**src/rtl/pong_pkg.sv**
```systemverilog
// Shared pong definitions: score FSM states, serve encodings and 7-segment masks.
package pong_pkg;

    typedef enum logic {
        ST_PLAY = 1'b0,
        ST_OVER = 1'b1
    } state_t;

    localparam logic [1:0] SERVE_LEFT  = 2'b10;
    localparam logic [1:0] SERVE_RIGHT = 2'b01;

    // Segment masks for digits 0..9, bit order {a,b,c,d,e,f,g}.
    localparam logic [6:0] SEG_MASK [10] = '{
        7'b1111110, 7'b0110000, 7'b1101101, 7'b1111001, 7'b0110011,
        7'b1011011, 7'b1011111, 7'b1110000, 7'b1111111, 7'b1111011
    };

    // Codes above 9 render as an empty digit.
    function automatic logic [6:0] seg_mask(input logic [3:0] d);
        if (d > 4'd9) return 7'd0;
        return SEG_MASK[d];
    endfunction

endpackage

```
**src/rtl/seg7_digit.sv**
```systemverilog
// Combinational hit test of one pixel against a 7-segment digit drawn in a box.
module seg7_digit
    import pong_pkg::*;
#(
    parameter int DIGIT_SEG_LEN = 16,
    parameter int DIGIT_SEG_W   = 4
) (
    input  logic [9:0] x,
    input  logic [9:0] y,
    input  logic [9:0] ox,
    input  logic [9:0] oy,
    input  logic [3:0] digit,
    input  logic       blank,
    output logic       lit
);
    localparam logic [10:0] L    = 11'(DIGIT_SEG_LEN);
    localparam logic [10:0] L2   = 11'(2 * DIGIT_SEG_LEN);
    localparam logic [10:0] W    = 11'(DIGIT_SEG_W);
    localparam logic [10:0] HW   = 11'(DIGIT_SEG_W / 2);

    logic [10:0] dx, dy;
    logic        in_box, top, bot;
    logic [6:0]  segs;

    // 11-bit subtraction: a pixel left of/above the origin sets bit 10 and misses.
    assign dx = {1'b0, x} - {1'b0, ox};
    assign dy = {1'b0, y} - {1'b0, oy};

    assign in_box = !dx[10] && (dx < L) && !dy[10] && (dy < L2);
    assign top    = dy < L;
    assign bot    = !top;

    // Segment geometry in box-relative coordinates, ordered {a,b,c,d,e,f,g}.
    always_comb begin
        segs    = '0;
        segs[6] = dy < W;
        segs[5] = (dx >= L - W) && top;
        segs[4] = (dx >= L - W) && bot;
        segs[3] = dy >= L2 - W;
        segs[2] = (dx < W) && bot;
        segs[1] = (dx < W) && top;
        segs[0] = (dy >= L - HW) && (dy < L + HW);
    end

    assign lit = in_box && !blank && |(segs & seg_mask(digit));

endmodule

```
**src/rtl/score_keeper.sv**
```systemverilog
// Per-player point counting, game-over/serve decisions and score digit rendering.
module score_keeper
    import pong_pkg::*;
#(
    parameter int WIN_SCORE    = 9,
    parameter int P1_DIGIT_X   = 280,
    parameter int P2_DIGIT_X   = 344,
    parameter int DIGIT_Y      = 16,
    parameter int SEG_LEN      = 16,
    parameter int SEG_W        = 4,
    parameter int FLASH_FRAMES = 32
) (
    input  logic       clk,
    input  logic       rst,
    input  logic [9:0] x,
    input  logic [9:0] y,
    input  logic       de,
    input  logic       frame,
    input  logic       p1_point,
    input  logic       p2_point,
    input  logic       new_game,
    output logic [3:0] p1_score,
    output logic [3:0] p2_score,
    output logic [1:0] serve_side,
    output logic       game_over,
    output logic       winner,
    output logic       pix_en
);
    localparam int              FW         = (FLASH_FRAMES > 1) ? $clog2(FLASH_FRAMES) : 1;
    localparam logic [3:0]      WIN        = 4'(WIN_SCORE);
    localparam logic [FW-1:0]   FLASH_LAST = FW'(FLASH_FRAMES - 1);

    state_t        state, state_n;
    logic [3:0]    p1_n, p2_n;
    logic [1:0]    serve_n;
    logic          win_n;
    logic          p1_pend, p2_pend, p1_pend_n, p2_pend_n;
    logic [FW-1:0] fcnt, fcnt_n;
    logic          phase_on, phase_n;
    logic          hit_p1, hit_p2, blank_p1, blank_p2;

    assign game_over = (state == ST_OVER);

    // State register for FSM, scores, pending flags, flash timer and pixel output.
    always_ff @(posedge clk) begin
        if (rst) begin
            state      <= ST_PLAY;
            p1_score   <= '0;
            p2_score   <= '0;
            serve_side <= SERVE_RIGHT;
            winner     <= 1'b0;
            p1_pend    <= 1'b0;
            p2_pend    <= 1'b0;
            fcnt       <= '0;
            phase_on   <= 1'b1;
            pix_en     <= 1'b0;
        end else begin
            state      <= state_n;
            p1_score   <= p1_n;
            p2_score   <= p2_n;
            serve_side <= serve_n;
            winner     <= win_n;
            p1_pend    <= p1_pend_n;
            p2_pend    <= p2_pend_n;
            fcnt       <= fcnt_n;
            phase_on   <= phase_n;
            pix_en     <= de & (hit_p1 | hit_p2);
        end
    end

    // Next-state logic: scores only move on the frame strobe so the digits never tear.
    always_comb begin
        state_n   = state;
        p1_n      = p1_score;
        p2_n      = p2_score;
        serve_n   = serve_side;
        win_n     = winner;
        p1_pend_n = p1_pend | p1_point;
        p2_pend_n = p2_pend | p2_point;
        fcnt_n    = fcnt;
        phase_n   = phase_on;
        case (state)
            ST_PLAY: begin
                if (frame) begin
                    // Pulses coincident with the strobe belong to the next frame.
                    p1_pend_n = p1_point;
                    p2_pend_n = p2_point;
                    if (p1_pend && p1_score != WIN) p1_n = 4'(p1_score + 4'd1);
                    if (p2_pend && p2_score != WIN) p2_n = 4'(p2_score + 4'd1);
                    // Loser serves; a double point hands the serve to p1.
                    if (p1_pend) serve_n = SERVE_RIGHT;
                    if (p2_pend) serve_n = SERVE_LEFT;
                    if (p1_n == WIN) begin
                        state_n = ST_OVER;
                        win_n   = 1'b0;
                    end else if (p2_n == WIN) begin
                        state_n = ST_OVER;
                        win_n   = 1'b1;
                    end
                    if (state_n == ST_OVER) begin
                        p1_pend_n = 1'b0;
                        p2_pend_n = 1'b0;
                    end
                end
            end
            ST_OVER: begin
                p1_pend_n = 1'b0;
                p2_pend_n = 1'b0;
                if (frame) begin
                    if (new_game) begin
                        state_n = ST_PLAY;
                        p1_n    = '0;
                        p2_n    = '0;
                        serve_n = winner ? SERVE_LEFT : SERVE_RIGHT;
                        fcnt_n  = '0;
                        phase_n = 1'b1;
                    end else if (fcnt == FLASH_LAST) begin
                        fcnt_n  = '0;
                        phase_n = !phase_on;
                    end else begin
                        fcnt_n  = fcnt + 1'b1;
                    end
                end
            end
            default: state_n = ST_PLAY;
        endcase
    end

    assign blank_p1 = game_over && !phase_on && !winner;
    assign blank_p2 = game_over && !phase_on &&  winner;

    seg7_digit #(.DIGIT_SEG_LEN(SEG_LEN), .DIGIT_SEG_W(SEG_W)) u_dig_p1 (
        .x(x), .y(y), .ox(10'(P1_DIGIT_X)), .oy(10'(DIGIT_Y)),
        .digit(p1_score), .blank(blank_p1), .lit(hit_p1)
    );

    seg7_digit #(.DIGIT_SEG_LEN(SEG_LEN), .DIGIT_SEG_W(SEG_W)) u_dig_p2 (
        .x(x), .y(y), .ox(10'(P2_DIGIT_X)), .oy(10'(DIGIT_Y)),
        .digit(p2_score), .blank(blank_p2), .lit(hit_p2)
    );

endmodule

```
**config.mk**
```make
export PLATFORM = asap7
export DESIGN_NAME = score_keeper
export DESIGN_NICKNAME = d
export VERILOG_FILES = /design/src/rtl/pong_pkg.sv /design/src/rtl/seg7_digit.sv /design/src/rtl/score_keeper.sv
export SDC_FILE = /design/constraint.sdc
export NUM_CORES = 1
export LEC_CHECK = 0
export BUFFER_PORTS_ARGS = -buffer_cell BUFx4_ASAP7_75t_R
export CAP_MARGIN = 5
export CORE_UTILIZATION = 56
export CORNER = TC
export DETAILED_ROUTE_END_ITERATION = 6
export PLACE_DENSITY = 0.82
export SYNTH_ARGS = -nofsm -noshare
export SYNTH_HDL_FRONTEND = slang
export SYNTH_HIERARCHICAL = 1
export SYNTH_MINIMUM_KEEP_SIZE = 0
export SYNTH_SLANG_ARGS = --single-unit
```
**constraint.sdc**
```tcl
# times in ps, capacitances in fF
create_clock -name clk -period 315 [get_ports clk]
set_input_delay 47.25 -clock clk [delete_from_list [all_inputs] [get_ports clk]]
set_output_delay 47.25 -clock clk [all_outputs]
set_load 10 [all_outputs]
```
== Yosys cells after proc, flatten, opt, wreduce, memory -nomap -nowiden ==
Memory sizes are Yosys's and may differ from the RTL's.
Cells that the tools add are included.
Storage, ports and cells
  flip-flop bits (word level): 21
  memory bits (read-only): 224
  input port bits: 27
  output and inout bits: 13
  word-level logic and storage cells: 142
  memories kept: 2
Memories
  (name not given): words 16, bits a word 7, read ports 1, clocked after Yosys merged registers in 0, write ports 0, RTL line pong_pkg.sv:21  | return SEG_MASK[d];
  (name not given): words 16, bits a word 7, read ports 1, clocked after Yosys merged registers in 0, write ports 0, RTL line pong_pkg.sv:21
Cells by class
  add/subtract/negate cells: 6
  magnitude comparators: 16
  equality and inequality tests: 9
  multiplexer cells: 49
  bitwise logic cells: 9
  reduce and logical (&&, ||, !) cells: 41
Operators by type and width (number)
  two-way mux 7 bit: 8
  < comparator 11 x 5 -> 1 bit, second input constant: 4
  two-way mux 4 bit: 10
  >= comparator 11 x 4 -> 1 bit, second input constant: 3
  < comparator 11 x 3 -> 1 bit, second input constant: 3
  logical AND 1 bit: 24
  subtractor 10 x 9 -> 11 bit, second input constant: 2
  two-way mux 1 bit: 17
  one-hot mux 4 bit (2 select lines): 2
  AND 7 bit: 2
  OR reduction 7 bit: 2
  two-way mux 2 bit: 6
  >= comparator 11 x 5 -> 1 bit, second input constant: 1
  < comparator 11 x 6 -> 1 bit, second input constant: 1
  subtractor 10 x 5 -> 11 bit, second input constant: 1
  >= comparator 5 bit, second input constant: 2
  two-way mux 5 bit: 2
  NOT 4 -> 5 bit: 2
  AND reduction 3 bit: 3
  adder 4 x 1 -> 4 bit, second input constant: 2
  == test 4 bit, second input constant: 2
  > comparator 4 bit, second input constant: 2
  zero test 1 bit: 8
  != test 4 bit, second input constant: 2
  other kinds (12): 19

== Logic depth before layout (Yosys ltp) ==
Gate-level depths: netlist of the first run.
  depth after elaboration: 13
  mapped depth: 13
  depth with buffers taken out: 12

== By module ==
The synthesis of the first run kept the hierarchy.
Modules (own cells, without submodules)
  seg7_digit: times used 2, cells an instance 218, area an instance 22.949 um^2, seq. area each 0.000 um^2
  score_keeper: times used 1, cells an instance 120, area an instance 15.280 um^2, seq. area each 6.124 um^2

== Worst setup path before layout of the first run ==
No wires, ideal clock.
  kind: register to register
  start: register p2_score[1]
  end: register pix_en
  library setup time: 6.8 ps
  data arrival time: 401.2 ps
  required time: 308.2 ps
  slack: -93.0 ps
  stages on the path, launching flop included: 12
  path buffers: 1
  period minus slack after synthesis: 408.0 ps
  cell sequence: DFFHQNx1 -> INVx1 -> BUFx2 -> OR2x2 -> OA211x2 -> INVx1 -> OR3x1 -> AOI211x1 -> OR3x1 -> AO222x2 -> OA21x2 -> OA211x2
On the way
  longest elaborated chain between the ends: 10
  elaborated cells between the ends (all ways): 12
  those cells by class: order compare (1); mux (4); bitwise (4); reduce/logical (2); memory (1)
Ends and longest elaborated chain
  start: declaration: RTL line score_keeper.sv:23  | output logic [3:0] p2_score,
  start signal: assignment: RTL line score_keeper.sv:60  | p2_score <= p2_n;
  NOT 4 -> 5 bit (implied by the code): RTL line pong_pkg.sv:21
  memory (16 x 7 bit)
  two-way mux 7 bit (implied by the code) (2 in a row): RTL line pong_pkg.sv:21
  two-way mux 7 bit *: RTL line pong_pkg.sv:21
  AND 7 bit *: RTL line seg7_digit.sv:45  | assign lit = in_box && !blank && |(segs & seg_mask(digit));
  OR reduction 7 bit *: RTL line seg7_digit.sv:45
  logical AND 1 bit *: RTL line seg7_digit.sv:45
  via hit_p2: RTL line score_keeper.sv:40  | logic hit_p1, hit_p2, blank_p1, blank_p2;
  OR 1 bit *: RTL line score_keeper.sv:67  | pix_en <= de & (hit_p1 | hit_p2);
  AND 1 bit *: RTL line score_keeper.sv:67
  end signal: assignment: RTL line score_keeper.sv:67
  end: declaration: RTL line score_keeper.sv:27  | output logic pix_en
The timed path passes the listed nets; every way through them passes the cells marked *. The select of a mux whose other input is x is not followed.
A chain may end at the register's enable or synchronous reset.

== Final worst setup path of the first run ==
  start: register p1_score[2]
  end: register pix_en
On the way
  longest elaborated chain between the ends: 10
  elaborated cells between the ends (all ways): 12
  those cells by class: order compare (1); mux (4); bitwise (4); reduce/logical (2); memory (1)
Ends and longest elaborated chain
  start: declaration: RTL line score_keeper.sv:22  | output logic [3:0] p1_score,
  start signal: assignment: RTL line score_keeper.sv:59  | p1_score <= p1_n;
  NOT 4 -> 5 bit (implied by the code): RTL line pong_pkg.sv:21
  memory (16 x 7 bit)
  two-way mux 7 bit (implied by the code) (2 in a row): RTL line pong_pkg.sv:21
  two-way mux 7 bit *: RTL line pong_pkg.sv:21
  AND 7 bit *: RTL line seg7_digit.sv:45
  OR reduction 7 bit *: RTL line seg7_digit.sv:45
  logical AND 1 bit *: RTL line seg7_digit.sv:45
  via hit_p1: RTL line score_keeper.sv:40
  OR 1 bit *: RTL line score_keeper.sv:67
  AND 1 bit *: RTL line score_keeper.sv:67
Marks and branches as above.

==> results of run 1 <==
cells in the final DEF, fill, tap and decap left out, types with 8 or more instances in the layout:
master	netlist	routed
DFFHQNx1	21	21
INVx1	87	79
TIEHIx1	1	33
XNOR2x2	35	35
AOI21x1	12	12
OA211x2	22	22
AND4x1	13	13
NAND2x1	40	39
OA21x2	30	30
AO21x1	37	37
BUFx4	0	39
AND2x2	22	21
OR4x1	10	10
XOR2x2	13	13
OR3x1	33	33
MAJx2	12	12
OR2x2	12	10
NOR2x1	19	19
AND3x1	27	27
BUFx3	0	72
AO22x1	8	8
OAI21x1	14	14
AOI22x1	10	10
TIELOx1	1	85
logic make-up after synthesis:
group	share of synthesized area, %
AOI/OAI and AO/OA	35.3
xor gates and xnor gates	13.2
adders and majority gates	3.72
buffers and inverters	8.72
DFF	10.0
other	0.143
and+or+nand+nor	29.0
path summary, 6_finish.rpt:
check	cells after the start	end	from	slack, ps
setup / recovery	11	pix_en$_SDFF_PP0_	p1_score[2]$_SDFFE_PP0P_	-17
setup reg to reg	11	pix_en$_SDFF_PP0_	p1_score[2]$_SDFFE_PP0P_	-17
hold reg to reg	1	p1_score[3]$_SDFFE_PP0P_	p1_score[3]$_SDFFE_PP0P_	61
hold / removal	3	p1_score[3]$_SDFFE_PP0P_	rst	23
cells in the mapped netlist (all sizes together):
cell type / count
INV: 94
NAND2: 40
AO21: 37
XNOR2: 37
OR3: 33
OA21: 30
AND3: 27
AND2: 22
OA211: 22
DFFHQN: 21
NOR2: 19
AND4: 15
MAJ: 14
OAI21: 14
XOR2: 13
AOI21: 12
OR2: 12
BUF: 11
AOI22: 10
OR4: 10
AO221: 8
AO22: 8
OA31: 7
AO211: 6
NOR3: 6
AO32: 4
AOI211: 4
AO31: 3
OA22: 3
AND5: 2
AO222: 2
AOI221: 2
FA: 2
NAND3: 2
OR5: 2
TIEHI: 1
TIELO: 1
through the flow:
stage                     power (mW)  hold WS (ps)  std cells  TNS, ps  cell area, µm²
after global routing           0.393          21.6        858    -27.9            79.5
final                          0.379          23.5        858    -17.3            79.5
after floorplan                0.273          57.6        672    -42.5            66.8
after detailed placement       0.331          62.4        851    -47.3            78.6
after CTS                      0.376          23.1        857    -15.7            79.4
after global placement         0.327          61.9        851    -41.7            78.6
power by group through the flow:
stage,logic (mW),clock network [mW],registers [mW]
finish,0.249,0.0483,0.0818
global route,0.260,0.0506,0.0819
CTS,0.246,0.0486,0.0818
detailed placement,0.245,0,0.0853
global placement,0.242,0,0.0853
floorplan,0.189,0,0.0847
routing by layer:
metal / track usage (%) / up-vias
M1: - / 2300
M6: 0 / 0
M5: 1.44 / 0
M4: 0.763 / 34
M3: 25.1 / 203
M7: 0 / -
M2: 19.9 / 2877
sequential cells by signal (all words and copies together), names as in the netlist:
register    cells
fcnt            5
game_over       1
p1_pend         1
p1_score        4
p2_pend         1
p2_score        4
phase_on        1
pix_en          1
serve_side      2
winner          1
critical path: stages (launching register included):
cell	delay [ps]
DFFHQNx1	67
INVx3	20
BUFx6f	21
NAND2x2	8
OA211x2	41
INVx1	11
OR3x1	17
AOI211x1	16
OR3x1	32
AO222x2	42
OA21x2	24
OA211x2	30
timing repair:
item                                    in CTS  in global routing
pin swaps                                    8                  0
hold buffers                                 0                  0
setup buffers                                2                  1
endpoints found under the setup margin       1                  1
resized for setup                            4                  0
cell type report:
cell class	instances	share of cell area, %
clock buffers	4	0.532
inverters	94	5.61
multi-input cells	428	62.8
flip-flops and latches	21	7.71
well taps	76	2.79
tie cells	118	6.50
repair buffers	117	14.0
==> results_dict.tcl, run 1 <==
set metrics [dict create \
    status "complete, but fails checks" \
    violations "setup timing" \
    switchingPower_mw 0.145 \
    fin_nets 812 \
    wl_m4_um 62 \
    regArea_um2 6.12 \
    intPower_mw 0.234 \
    combPwrFrac_pct 65.7 \
    h-tree-depth 1 \
    routed.top_layer "M5" \
    min_path_type "primary input to flop" \
    port_buffers 39 \
    start_util_pct 57.2 \
    clk_latency_ps 49 \
    critPathMaxFanout 5 \
    yosysUniqueCellTypes 44 \
    crit_type "flop to flop" \
    grt_pass1_wl_um 2110 \
    rows 38 \
    synth_area_leaders "DFFHQNx1 (10%), XNOR2x2 (9.2%), INVx1 (6.2%)" \
    grt_pass1_vias 5247 \
    maxCapViolations 0 \
    yosys_warnings 34 \
    max_freq_mhz 3010 \
    synthCells 556 \
    clock-sinks 21 \
    grtUsageTotal_pct 10.0 \
    wl_um 1240 \
    multi_input_area_um2 49.9 \
    fin_crit_ps 332 \
    rsz0062_at_grt "yes" \
    antenna_cells 0 \
    dr_wl_m3_um 726 \
    post_drt_via_cell_ratio 6.31 \
    pre_cts_ws_ps -47.3 \
    ioPinCount 40 \
    grt_max_degree 15 \
    die_width_um 12.5 \
    cts.clk_slew.worst_paths_ps 39 \
    ys_seq_area_share_pct 10.0 \
    routedWlPerCell_um 1.45 \
    drc 0 \
    end_kind "flop" \
    post-route-period-util_pct 105 \
    leakage_nw 68.8 \
    cp.required_ps 362 \
    core_area_um2 107 \
    num_vias 5414 \
    floorplan.die_area_um2 155 \
    drive_above_1_share_pct 39.6 \
    globalplace.congestion 0.560 \
    syn_area_um2 61.2 \
    cp-start-kind "flop" \
    worst_slack_ps -17.3 \
    ys_seq_elements 21 \
    final_util_pct 74.3 \
    cts_buffer_depth 2 \
    cp.arrival_ps 379 \
    worst_pin_slew_ps 75.8 \
    synth_top_area_share_pct 10.0 \
    fill_cells 629 \
    maxSlewHeadroom_pct 76.3 \
    seqPwrFrac_pct 21.6 \
    setup-violations-final 1 \
    dp_hpwl_um 1080 \
    cts-root-buf "BUFx2" \
    wl_m2_um 429 \
    numCtsBuffers 3 \
    ant_nets 0 \
    irDropWorstVdd_uv 2760 \
    dr.pass1.iters 4 \
    areaGrowthSynthToFinish_pct 29.9 \
    synth.largest_area_cell "DFFHQNx1" \
    drt_iter0_markers 68 \
    cts_tree "built" \
    skew_ps 5.16 \
    clkPwrFrac_pct 12.7 \
    p_per_area_nw_per_um2 4770 \
    hold_viol 0 \
    grt_overflow 0 \
    die_h_um 12.5 \
    avgSynthCellArea_um2 0.110 \
    switching_share_pct 38.2 \
    drv_slew 0 \
]
No activity file was read; power rests on OpenSTA's default activity.
==> run 2: changes to the inputs <==
--- a/config.mk
+++ b/config.mk
@@ -11,6 +11,7 @@
 export CORNER = TC
 export DETAILED_ROUTE_END_ITERATION = 6
 export PLACE_DENSITY = 0.82
+export SKIP_CTS_REPAIR_TIMING = 1
 export SYNTH_ARGS = -nofsm -noshare
 export SYNTH_HDL_FRONTEND = slang
 export SYNTH_HIERARCHICAL = 1
==> results_dict.tcl, run 2 (synthesis gave the netlist of run 1 again) <==
set metrics [dict create \
    status "complete, but fails checks" \
    violations "setup timing" \
    globalplace.congestion 0.560 \
    ioPinCount 40 \
    intPower_mw 0.234 \
    port_buffers 39 \
    wl_um 1240 \
    hold_viol 0 \
    min_path_type "primary input to flop" \
    start_util_pct 57.2 \
    worst_pin_slew_ps 75.4 \
    reg_top3 "fcnt x5, p1_score x4, p2_score x4" \
    grt_max_degree 15 \
    worst_slack_ps -16.8 \
    grtUsageTotal_pct 9.94 \
    cp.arrival_ps 379 \
    antenna_cells 0 \
    die_h_um 12.5 \
    fin_nets 813 \
    leakage_nw 69.0 \
    clkPwrFrac_pct 12.8 \
    h-tree-depth 1 \
    combPwrFrac_pct 65.7 \
    clock-sinks 21 \
    design_area_um2 79.5 \
    maxCapViolations 0 \
    largest_reg_flops 5 \
    switching_share_pct 38.3 \
    dr.pass1.iters 4 \
    wl_m2_um 420 \
    switchingPower_mw 0.145 \
    die_width_um 12.5 \
    irDropWorstVdd_uv 2760 \
    maxSlewHeadroom_pct 76.4 \
    skew_ps 5.11 \
    reg2reg_depth 11 \
    grt_pass1_wl_um 2100 \
    p_per_area_nw_per_um2 4770 \
    end_kind "flop" \
    critPathMaxFanout 5 \
    postPlaceCellArea_um2 78.6 \
    layout_commonest_cell "TIELOx1" \
    cp.required_ps 362 \
    rsz0062_at_grt "yes" \
    cts-root-buf "BUFx2" \
    setup-violations-final 1 \
    cp-start-kind "flop" \
    num_vias 5463 \
    rows 38 \
    cts_buffer_depth 2 \
    ant_nets 0 \
    dr_wl_m3_um 725 \
    total_power_mw 0.379 \
    areaGrowthSynthToFinish_pct 30.0 \
    drt_iter0_markers 91 \
    numCtsBuffers 3 \
    clk_latency_ps 49 \
    grt_overflow 0 \
    layout.cells.non_filler 859 \
    cts.clk_slew.worst_paths_ps 39 \
    max_freq_mhz 3010 \
    top_register "fcnt" \
    post-route-period-util_pct 105 \
    wl_m4_um 69 \
    fin_crit_ps 332 \
    floorplan.die_area_um2 155 \
    hold_depth 3 \
    core_area_um2 107 \
    dp_hpwl_um 1080 \
    seqPwrFrac_pct 21.6 \
    drv_slew 0 \
    post_drt_via_cell_ratio 6.36 \
    drc 0 \
    grt_pass1_vias 5226 \
    dp_cells 851 \
    layout_common_cells "TIELOx1 (85), INVx1 (79), BUFx3 (73)" \
    crit_type "flop to flop" \
    drive_above_1_share_pct 39.7 \
    routedWlPerCell_um 1.44 \
    cts_tree "built" \
]
## run 2: cell types whose count changed in the layout (fill, tap and decap cells not counted)
cell / delta
BUFx3: +1
## run 2: per-stage QoR
| step | utilization [%] | hold WS, ps | TNS (ps) | setup WS [ps] |
|---|---|---|---|---|
| global placement | 73.5 | 61.9 | -41.7 | -41.7 |
| finish | 74.4 | 23.5 | -16.8 | -16.8 |
| detailed placement | 73.5 | 62.4 | -47.3 | -47.3 |
| floorplan | - | 57.6 | -42.5 | -42.5 |
| global route | 74.4 | 21.6 | -28.7 | -28.7 |
| CTS | 73.9 | 23.1 | -24.2 | -24.2 |
## run 2: power groups by stage
stage / logic, mW / registers, mW / clock network, mW
detailed placement: 0.245 / 0.0853 / 0
global route: 0.260 / 0.0819 / 0.0506
finish: 0.249 / 0.0818 / 0.0484
floorplan: 0.189 / 0.0847 / 0
global placement: 0.242 / 0.0853 / 0
CTS: 0.246 / 0.0818 / 0.0486
## run 2: metal layers
metal	track usage [%]	part of all wire, %
M2	19.8	34
M6	0	0
M7	0	0
M4	0.763	5.6
M5	1.44	2.0
M3	25.0	58
## run 2: final timing paths
check                                start                  endpoint  slack (ps)
setup / recovery  p1_score[2]$_SDFFE_PP0P_         pix_en$_SDFF_PP0_         -17
setup reg to reg  p1_score[2]$_SDFFE_PP0P_         pix_en$_SDFF_PP0_         -17
hold / removal                         rst  p1_score[3]$_SDFFE_PP0P_          23
hold reg to reg   p1_score[3]$_SDFFE_PP0P_  p1_score[3]$_SDFFE_PP0P_          61
## run 2: final cells by class
cell class | count | area (µm²)
fillers | 628 | 27.4
inverters | 94 | 4.46
clock buffers | 4 | 0.423
well taps | 76 | 2.22
multi-input cells | 428 | 49.9
flip-flops and latches | 21 | 6.12
tie cells | 118 | 5.16
repair buffers | 118 | 11.2
## run 2: worst max-delay path, cell delays in order (launching register included)
cell	delay (ps)
DFFHQNx1	67
INVx3	20
BUFx6f	21
NAND2x2	8
OA211x2	41
INVx1	11
OR3x1	17
AOI211x1	17
OR3x1	32
AO222x2	42
OA21x2	24
OA211x2	30
